File: src/rtl/bus_cycle_ctrl_pkg.sv
`default_nettype none
// ============================================================================
// Module  : bus_cycle_ctrl_pkg
// Purpose : Shared definitions for the bus cycle controller.
//           - Datapath enable bit indices (IENB_*)
//           - Instruction-info field positions (INST_*)
//           - T-state encoding used by the sequencer
// Rev     : 1.0  initial release
// ============================================================================
package bus_cycle_ctrl_pkg;

    // Bit positions inside the ienb bus driven to the datapath
    localparam int IENB_RRD = 0;
    localparam int IENB_RWR = 1;
    localparam int IENB_COD = 2;
    localparam int IENB_DAT = 3;
    localparam int IENB_PC  = 4;
    localparam int IENB_PD  = 5;
    localparam int IENB_NXT = 6;
    localparam int IENB_USED = 7;

    // Field positions inside the decoded instruction info bus
    localparam int INST_GO6       = 0;
    localparam int INST_HLT       = 2;
    localparam int INST_DIO       = 3;
    localparam int INST_CYCGO_LSB = 4;
    localparam int INST_CYCRW_LSB = 8;
    localparam int INST_CYCCD_LSB = 12;
    localparam int INST_FLD_W     = 4;

    // The encoding of T1..T6 equals the reported T-state number, so the
    // tstate output can be taken straight from the state value.
    typedef enum logic [2:0] {
        TS_RESET = 3'd0,
        TS_T1    = 3'd1,
        TS_T2    = 3'd2,
        TS_T3    = 3'd3,
        TS_T4    = 3'd4,
        TS_T5    = 3'd5,
        TS_T6    = 3'd6,
        TS_HALT  = 3'd7
    } tstate_e;

endpackage
`default_nettype wire

File: src/rtl/bus_cycle_ctrl_cyc_count.sv
`default_nettype none
// ============================================================================
// Module  : cyc_count
// Purpose : Converts the cycgo thermometer field into the number of extra
//           machine cycles: index of the highest set bit plus one.
// Ports   : cycgo_i  [3:0]  thermometer field from the instruction info
//           n_o      [2:0]  extra machine cycle count, 0..4
// Rev     : 1.0  initial release
// ============================================================================
module cyc_count (
    input  logic [3:0] cycgo_i,
    output logic [2:0] n_o
);

    // Scanning upward lets the highest set bit win, so a malformed
    // (non-thermometer) pattern still yields a well-defined count.
    always_comb begin
        n_o = 3'd0;
        for (int i = 0; i < 4; i++) begin
            if (cycgo_i[i]) begin
                n_o = 3'(i + 1);
            end
        end
    end

endmodule
`default_nettype wire

File: src/rtl/bus_cycle_ctrl.sv
`default_nettype none
// ============================================================================
// Module  : bus_cycle_ctrl
// Purpose : Machine-cycle / T-state sequencer for a simple CPU bus. Runs the
//           M1 opcode fetch (T1..T4, optionally T5/T6), then up to four extra
//           read/write machine cycles described by the latched instruction
//           info, or parks in HALT.
// Ports   : clk      system clock, rising edge
//           rst      asynchronous active-high reset
//           chk_i    decoded instruction info (GO6, HLT, DIO, cycgo/rw/cd)
//           ready    memory/IO ready, low inserts T2 wait states
//           ienb     datapath enables (RRD RWR COD DAT PC_ PD_ NXT)
//           ale      address latch strobe, T1 of every machine cycle
//           mem_rd   bus read strobe
//           mem_wr   bus write strobe
//           io_m     IO bus cycle indicator
//           halt     HALT state indicator
//           mcyc     machine cycle number, 1..5
//           tstate   T-state number, 1..6
// Config  : WAIT_STATE_EN  when defined, ready=0 holds T2; otherwise T2 is
//           always a single clock and ready is ignored.
// Rev     : 1.0  initial release
// ============================================================================
module bus_cycle_ctrl
    import bus_cycle_ctrl_pkg::*;
#(
    parameter int IENBSIZE = 7,
    parameter int INSTSIZE = 17
) (
    input  logic                clk,
    input  logic                rst,
    input  logic [INSTSIZE-1:0] chk_i,
    input  logic                ready,
    output logic [IENBSIZE-1:0] ienb,
    output logic                ale,
    output logic                mem_rd,
    output logic                mem_wr,
    output logic                io_m,
    output logic                halt,
    output logic [2:0]          mcyc,
    output logic [2:0]          tstate
);

    // ------------------------------------------------------------------
    // Ready qualification
    // ------------------------------------------------------------------
    logic ready_w;
`ifdef WAIT_STATE_EN
    assign ready_w = ready;
`else
    logic unused_ready_w;
    assign ready_w        = 1'b1;
    assign unused_ready_w = ready;
`endif

    // Bits of chk_i outside the decoded fields have no function here
    logic unused_chk_w;
    assign unused_chk_w = ^chk_i;

    // ------------------------------------------------------------------
    // Sequencer state
    // ------------------------------------------------------------------
    tstate_e    state_q, state_d;
    logic [2:0] mcyc_q, mcyc_d;

    // Instruction info latched at the M1 T3->T4 edge
    logic       go6_q,   go6_d;
    logic       hlt_q,   hlt_d;
    logic       dio_q,   dio_d;
    logic [3:0] cycrw_q, cycrw_d;
    logic [3:0] cyccd_q, cyccd_d;
    logic [2:0] n_q,     n_d;
    logic [2:0] n_new_w;
    logic       latch_w;

    cyc_count u_cyc_count (
        .cycgo_i (chk_i[INST_CYCGO_LSB +: INST_FLD_W]),
        .n_o     (n_new_w)
    );

    assign latch_w = (state_q == TS_T3) && (mcyc_q == 3'd1);

    // Next values of the latched fields; outputs are built from these so the
    // T4 enables already reflect the instruction being latched this edge.
    always_comb begin
        go6_d   = go6_q;
        hlt_d   = hlt_q;
        dio_d   = dio_q;
        cycrw_d = cycrw_q;
        cyccd_d = cyccd_q;
        n_d     = n_q;
        if (latch_w) begin
            go6_d   = chk_i[INST_GO6];
            hlt_d   = chk_i[INST_HLT];
            dio_d   = chk_i[INST_DIO];
            cycrw_d = chk_i[INST_CYCRW_LSB +: INST_FLD_W];
            cyccd_d = chk_i[INST_CYCCD_LSB +: INST_FLD_W];
            n_d     = n_new_w;
        end
    end

    // Next-state logic
    always_comb begin
        state_d = state_q;
        mcyc_d  = mcyc_q;
        case (state_q)
            TS_RESET: begin
                state_d = TS_T1;
                mcyc_d  = 3'd1;
            end
            TS_T1: state_d = TS_T2;
            TS_T2: begin
                if (ready_w) begin
                    state_d = TS_T3;
                end
            end
            TS_T3: begin
                if (mcyc_q == 3'd1) begin
                    state_d = TS_T4;
                end else begin
                    state_d = TS_T1;
                    // Extra cycle k = mcyc-2 is the last one when k == N-1
                    mcyc_d  = (mcyc_q == n_q + 3'd1) ? 3'd1 : mcyc_q + 3'd1;
                end
            end
            TS_T4: begin
                if (hlt_q) begin
                    state_d = TS_HALT;
                end else if (go6_q) begin
                    state_d = TS_T5;
                end else begin
                    state_d = TS_T1;
                    mcyc_d  = (n_q != 3'd0) ? 3'd2 : 3'd1;
                end
            end
            TS_T5: state_d = TS_T6;
            TS_T6: begin
                state_d = TS_T1;
                mcyc_d  = (n_q != 3'd0) ? 3'd2 : 3'd1;
            end
            TS_HALT: state_d = TS_HALT;
            default: begin
                state_d = TS_T1;
                mcyc_d  = 3'd1;
            end
        endcase
    end

    // ------------------------------------------------------------------
    // Output decode from the next state; the results land in registers so
    // every output is aligned with the state it describes.
    // ------------------------------------------------------------------
    logic [IENB_USED-1:0] ienb_d;
    logic                 ale_d, mem_rd_d, mem_wr_d, io_m_d, halt_d;
    logic [2:0]           tstate_d;
    logic [1:0]           k_w;
    logic                 in_t23_w;

    assign k_w      = 2'(mcyc_d - 3'd2);
    assign in_t23_w = (state_d == TS_T2) || (state_d == TS_T3);

    always_comb begin
        ienb_d   = '0;
        ale_d    = 1'b0;
        mem_rd_d = 1'b0;
        mem_wr_d = 1'b0;
        io_m_d   = 1'b0;
        halt_d   = 1'b0;
        tstate_d = 3'(state_d);
        if (state_d == TS_HALT) begin
            halt_d   = 1'b1;
            // HALT is always entered from T4
            tstate_d = 3'd4;
        end else if (mcyc_d == 3'd1) begin
            case (state_d)
                TS_T1: ale_d = 1'b1;
                TS_T2: mem_rd_d = 1'b1;
                TS_T3: begin
                    mem_rd_d         = 1'b1;
                    ienb_d[IENB_COD] = 1'b1;
                    ienb_d[IENB_PC]  = 1'b1;
                end
                TS_T4: begin
                    // Register-to-register move completes in T4
                    if (n_d == 3'd0 && !hlt_d) begin
                        ienb_d[IENB_RRD] = 1'b1;
                        ienb_d[IENB_RWR] = 1'b1;
                    end
                end
                default: ;
            endcase
        end else begin
            ienb_d[IENB_PD]  = cyccd_d[k_w];
            ienb_d[IENB_NXT] = ~k_w[0];
            io_m_d           = dio_d && (mcyc_d == n_d + 3'd1);
            ale_d            = (state_d == TS_T1);
            if (cycrw_d[k_w]) begin
                ienb_d[IENB_RRD] = 1'b1;
                mem_wr_d         = in_t23_w;
            end else begin
                mem_rd_d = in_t23_w;
                if (state_d == TS_T3) begin
                    ienb_d[IENB_RWR] = 1'b1;
                    ienb_d[IENB_PC]  = ~cyccd_d[k_w];
                end
            end
        end
    end

    // ------------------------------------------------------------------
    // Registers
    // ------------------------------------------------------------------
    logic [IENBSIZE-1:0] ienb_q;
    logic                ale_q, mem_rd_q, mem_wr_q, io_m_q, halt_q;
    logic [2:0]          mcyc_out_q, tstate_q;

    always_ff @(posedge clk or posedge rst) begin
        if (rst) begin
            state_q    <= TS_RESET;
            mcyc_q     <= 3'd1;
            go6_q      <= 1'b0;
            hlt_q      <= 1'b0;
            dio_q      <= 1'b0;
            cycrw_q    <= '0;
            cyccd_q    <= '0;
            n_q        <= '0;
            ienb_q     <= '0;
            ale_q      <= 1'b0;
            mem_rd_q   <= 1'b0;
            mem_wr_q   <= 1'b0;
            io_m_q     <= 1'b0;
            halt_q     <= 1'b0;
            mcyc_out_q <= 3'd1;
            tstate_q   <= 3'd1;
        end else begin
            state_q    <= state_d;
            mcyc_q     <= mcyc_d;
            go6_q      <= go6_d;
            hlt_q      <= hlt_d;
            dio_q      <= dio_d;
            cycrw_q    <= cycrw_d;
            cyccd_q    <= cyccd_d;
            n_q        <= n_d;
            ienb_q     <= IENBSIZE'(ienb_d);
            ale_q      <= ale_d;
            mem_rd_q   <= mem_rd_d;
            mem_wr_q   <= mem_wr_d;
            io_m_q     <= io_m_d;
            halt_q     <= halt_d;
            mcyc_out_q <= mcyc_d;
            tstate_q   <= tstate_d;
        end
    end

    assign ienb   = ienb_q;
    assign ale    = ale_q;
    assign mem_rd = mem_rd_q;
    assign mem_wr = mem_wr_q;
    assign io_m   = io_m_q;
    assign halt   = halt_q;
    assign mcyc   = mcyc_out_q;
    assign tstate = tstate_q;

endmodule
`default_nettype wire

File: config.mk
export PLATFORM = ihp-sg13g2
export DESIGN_NAME = bus_cycle_ctrl
export DESIGN_NICKNAME = d
export VERILOG_FILES = /design/src/rtl/bus_cycle_ctrl_pkg.sv /design/src/rtl/bus_cycle_ctrl_cyc_count.sv /design/src/rtl/bus_cycle_ctrl.sv
export SDC_FILE = /design/constraint.sdc
export NUM_CORES = 1
export LEC_CHECK = 0
export ABC_AREA = 1
export BUFFER_PORTS_ARGS = -buffer_cell sg13g2_buf_2
export CAP_MARGIN = 20
export CORE_MARGIN = 22
export CORE_UTILIZATION = 45
export CTS_CLUSTER_DIAMETER = 80
export DETAILED_ROUTE_END_ITERATION = 6
export PLACE_DENSITY = 0.72
export SYNTH_ARGS = -nofsm -noshare
export SYNTH_HDL_FRONTEND = slang
export SYNTH_SLANG_ARGS = --single-unit
File: constraint.sdc
create_clock -name clk -period 1.79 [get_ports clk]
set_clock_uncertainty 0.1 [all_clocks]
set_input_delay 0.358 -clock clk [delete_from_list [all_inputs] [get_ports clk]]
set_output_delay 0.358 -clock clk [all_outputs]
set_load 0.05 [all_outputs]
# Yosys cells after proc, flatten, opt, wreduce, memory -nomap -nowiden
# Cells that the tools add are included.
# W data, S select, Z words.
[totals]
word_cells = 98
ramBits = 0
out_inout_bits = 18
inputBits = 20
regBits = 34
romBits = 0
mem_count = 0
latch_bits = 0
[op_classes]
n_eq_ne = 16
reduce_logical = 10
n_lt_le_gt_ge = 1
n_mux = 50
bitwise = 2
n_div = 0
n_mul = 0
n_addsub = 4
shift = 0
[op_table]
columns = ["op", "count"]
rows = [
  ["$mux W3", 12],
  ["$mux W1", 25],
  ["$pmux W3 S7", 1],
  ["$eq A3 B3 Y1 const B", 6],
  ["$mux W2", 7],
  ["$eq A3 B1 Y1 const B", 4],
  ["$eq A3 B2 Y1 const B", 4],
  ["$pmux W3 S4", 1],
  ["$add A3 B1 Y3 const B", 3],
  ["$mux W4", 2],
  ["$eq A3 B3 Y1", 2],
  ["$logic_not A3 Y1", 2],
  ["$bmux W1 S2", 2],
  ["$reduce_or A2 Y1", 2],
  ["$logic_and A1 B1 Y1", 3],
  ["$lt A2 B3 Y1 const B", 1],
  ["$reduce_bool A3 Y1", 1],
  ["$not A1 Y1", 2],
  ["$sub A2 B2 Y2 const B", 1],
  ["$logic_not A1 Y1", 1],
  ["$logic_or A1 B1 Y1", 1],
]

# Depth between registers and ports, before layout
[depth]
word_depth = 13
ltp_mapped = 13
ltp_nobuf = 13

# Modules after synthesis
# From an unflattened synthesis, not the netlist that was laid out.
[hier_totals]
cells_unflattened = 175
hier_area_um2 = 2968.4
[by_module_without_submodules]
columns = ["mod", "seq_area_each_um2", "area_per_inst_um2", "instances", "cells_per_inst"]
rows = [
  ["bus_cycle_ctrl", 1616.6, 2908.5, 1, 169],
  ["cyc_count", 0.0, 59.9, 1, 6],
]

# Least setup slack after synthesis
# No wires, ideal clock.
[synth_path]
path_type = "reg2reg"
from = "register mcyc[1] (netlist name)"
to = "register io_m_q, in the netlist io_m"
synth_period_minus_slack_ns = 1.491
setup_ns = 0.121
t_arrival_ns = 1.271
slack_ns = 0.299
path_buffers = 1
stages_incl_launch_ff = 12
path_cell_list = "dfrbpq_1 > nor3_2 > nand2_2 > buf_8 > nor2_2 > o21ai_1 > o21ai_1 > nand2_1 > xnor2_1 > xnor2_1 > nand2_1 > nor2_1"
[synth_rtl]
columns = ["element", "line", "text"]
rows = [
  ["to (signal assigned)", "bus_cycle_ctrl.sv:248", "io_m_q <= io_m_d;"],
  ["to (decl)", "bus_cycle_ctrl.sv:214", "logic ale_q, mem_rd_q, mem_wr_q, io_m_q, halt_q;"],
]

==> run_results.csv <==
group,metric,value,unit
logic_synthesis,syn_inst,186,
finish,drive_above_1_share,0.212,
clocking,root_buffer,"buf_4",
worst_setup_path,crit_path_start_kind,"flip-flop",
finish,n_fill_cell,387,
clocking,cts_buffer_depth,2,
sta,finalHoldViolations,0,
status,status,"finished clean",
routing,highest_layer,"Metal4",
routing,wl_metal3,2240,um
finish,diodes,0,
finish,post-route-cell-area,0.00345,mm^2
placed_design,placed_cell_area,0.00329,mm^2
clocking,cts_setup_buffers,0,
clocking,clk_pin_slew,40,ps
grt,antenna_found_initial,0,
routing,ant_nets,0,
routing,drc,0,
routing,first_pass_iters,4,
routing,vias,1273,
placed_design,place_congestion,0.513,
placed_design,port_buffers,33,
min_path,hp-class,"reg -> reg",
floorplanning,rows,21,
sta,drv_slew,0,
floorplanning,die_width,125,um
floorplanning,nWellTaps,0,
finish,final_common_cell,"nand2_1",
worst_setup_path,criticalPathCategory,"reg -> reg",
sta,worst_pin_slew,281,ps
floorplanning,start_util,0.462,
routing,wl_metal2,2670,um
grt,overflow,0,
finish,nets,256,
finish,area_delta_synth_final,16.8,%
floorplanning,die_area,0.0156,mm^2
finish,mostFrequentLayoutCells,"nand2_1 (39), buf_2 (35), dfrbpq_1 (33), inv_1 (31), nor2_1 (18)",
logic_synthesis,ys_seq_area_frac,0.547,
grt,grt_pass1_wl,7910,um
clocking,cts_buffers,9,
grt,grt_pass1_vias,1310,
clocking,cts_resized,0,
routing,wl,4970,um
routing,wl_per_cell,20.6,um
logic_synthesis,yosysWarnings,1,
clocking,clk_latency,220,ps
sta,rsz0062_at_grt,"no",
placed_design,dp_hpwl,3960,um
routing,vias_per_cell,5.28,
logic_synthesis,synth_cell_types,21,
grt,grt_max_degree,9,
sta,fmax,0.636,GHz
sta,finalSetupTns,0,ps
worst_setup_path,cp.required,1790,ps
logic_synthesis,synth-seq-cells,33,
routing,detail_route.iter0.violations,41,
clocking,cts_htree_levels,3,
sta,setup_viol,0,
grt,grtUsageTotal,0.0464,
worst_setup_path,worst-path-max-fanout,8,
worst_setup_path,end_kind,"flip-flop",
clocking,clock-sinks,33,
routing,wl_metal4,65,um
clocking,tritoncts,"done",
logic_synthesis,syn_nets,206,
worst_setup_path,arrival,1580,ps
sta,layout_min_cycle_time,1570,ps
run,max-cap-violations,0,
power,p_leak,195,nW
power,pwr_density_cell,972,mW/mm^2
sta,slew_headroom,0.888,
sta,drv_fanout,0,
clocking,holdBufCountCts,0,
logic_synthesis,synth_area_per_cell,15.9,um^2
floorplanning,core_area,0.00640,mm^2
sta,period_share,0.879,
power,peakVddDrop,8.65,mV
logic_synthesis,synthesis.area,0.00296,mm^2
floorplanning,die_h,125,um
floorplanning,pin_count,38,
[power breakdown]
| group | internal (mW) | switching, mW |
|---|---|---|
| Sequential | 1.48 | 0.119 |
| Clock | 0.195 | 0.166 |
| Combinational | 0.509 | 0.891 |
[registers in the layout, indices dropped and copies added, names as in the netlist]
register / cells
ienb: 6
io_m: 1
cyccd_q: 4
mem_rd: 1
mcyc: 3
mem_wr: 1
go6_q: 1
state_q: 3
hlt_q: 1
tstate: 2
ale: 1
cycrw_q: 4
n_q: 3
halt: 1
dio_q: 1
[through the flow]
stage,setup slack [ps],cells,util,hold slack [ps],total power [mW]
floorplan,299,186,-,175,2.66
global placement,214,225,0.513,197,2.99
detailed placement,202,225,0.513,194,3.01
CTS,184,241,0.540,208,3.39
global route,72.1,241,0.540,221,3.58
finish,217,241,0.540,203,3.36
[per-layer routing]
layer   up-vias  GRT usage
Metal5        -          0
Metal4        0          0
Metal3        9     0.0757
Metal2      553      0.115
Metal1      711          -
[worst max-delay path, stage by stage (launching register included)]
cell	delay [ps]
dfrbpq_1	250
nor3_2	180
nand2_2	100
buf_2	130
buf_1	170
mux2_1	170
nand2_1	60
nand3_1	60
nand3_1	150
nor2b_1	100
[final cells by class]
class,count,area [um^2],area share
multi-input combinational,122,1140,0.330
tie,1,7.26,0.00210
clock inverter,7,38.1,0.0110
timing repair buffer,43,376,0.109
sequential,33,1620,0.468
clock buffer,9,131,0.0378
inverter,26,145,0.0420
[synth_stat cells (all sizes together)]
library cell,instances,area (um^2)
xor2,2,29.0
nand2b,2,18.1
buf,4,47.2
a21oi,7,63.5
mux2,7,127
inv,26,145
nand3,17,154
xnor2,8,116
nand2,41,305
o21ai,10,90.7
tielo,1,7.26
nor2,19,142
dfrbpq,33,1620
nor3,5,59.9
nor2b,4,36.3
[worst paths after layout]
kind                                             end  slack (ps)                  from  depth (start not counted)
worst max-delay path                mem_rd$_DFF_PP0_         220     mcyc[1]$_DFF_PP0_                          9
worst min-delay path            cyccd_q[0]$_DFF_PP0_         200  cyccd_q[0]$_DFF_PP0_                          2
worst max register to register      mem_rd$_DFF_PP0_         220     mcyc[1]$_DFF_PP0_                          9
worst min register to register  cyccd_q[0]$_DFF_PP0_         200  cyccd_q[0]$_DFF_PP0_                          2
max in group asynchronous       state_q[2]$_DFF_PP0_         830                   rst                          4
min in group asynchronous            hlt_q$_DFF_PP0_         380                   rst                          2
[cell families (layout without fill, tap and decap cells)]
family,Yosys count,count (layout),share of synthesized area
and+or+nand+nor,88,88,0.242
muxes,7,7,0.0429
DFF,33,33,0.547
other,1,1,0.00245
AOI/OAI and AO/OA,17,17,0.0521
xor gates and xnor gates,10,10,0.0491
buffers and inverters,30,85,0.0650
No activity file was read; power rests on OpenSTA's default activity.
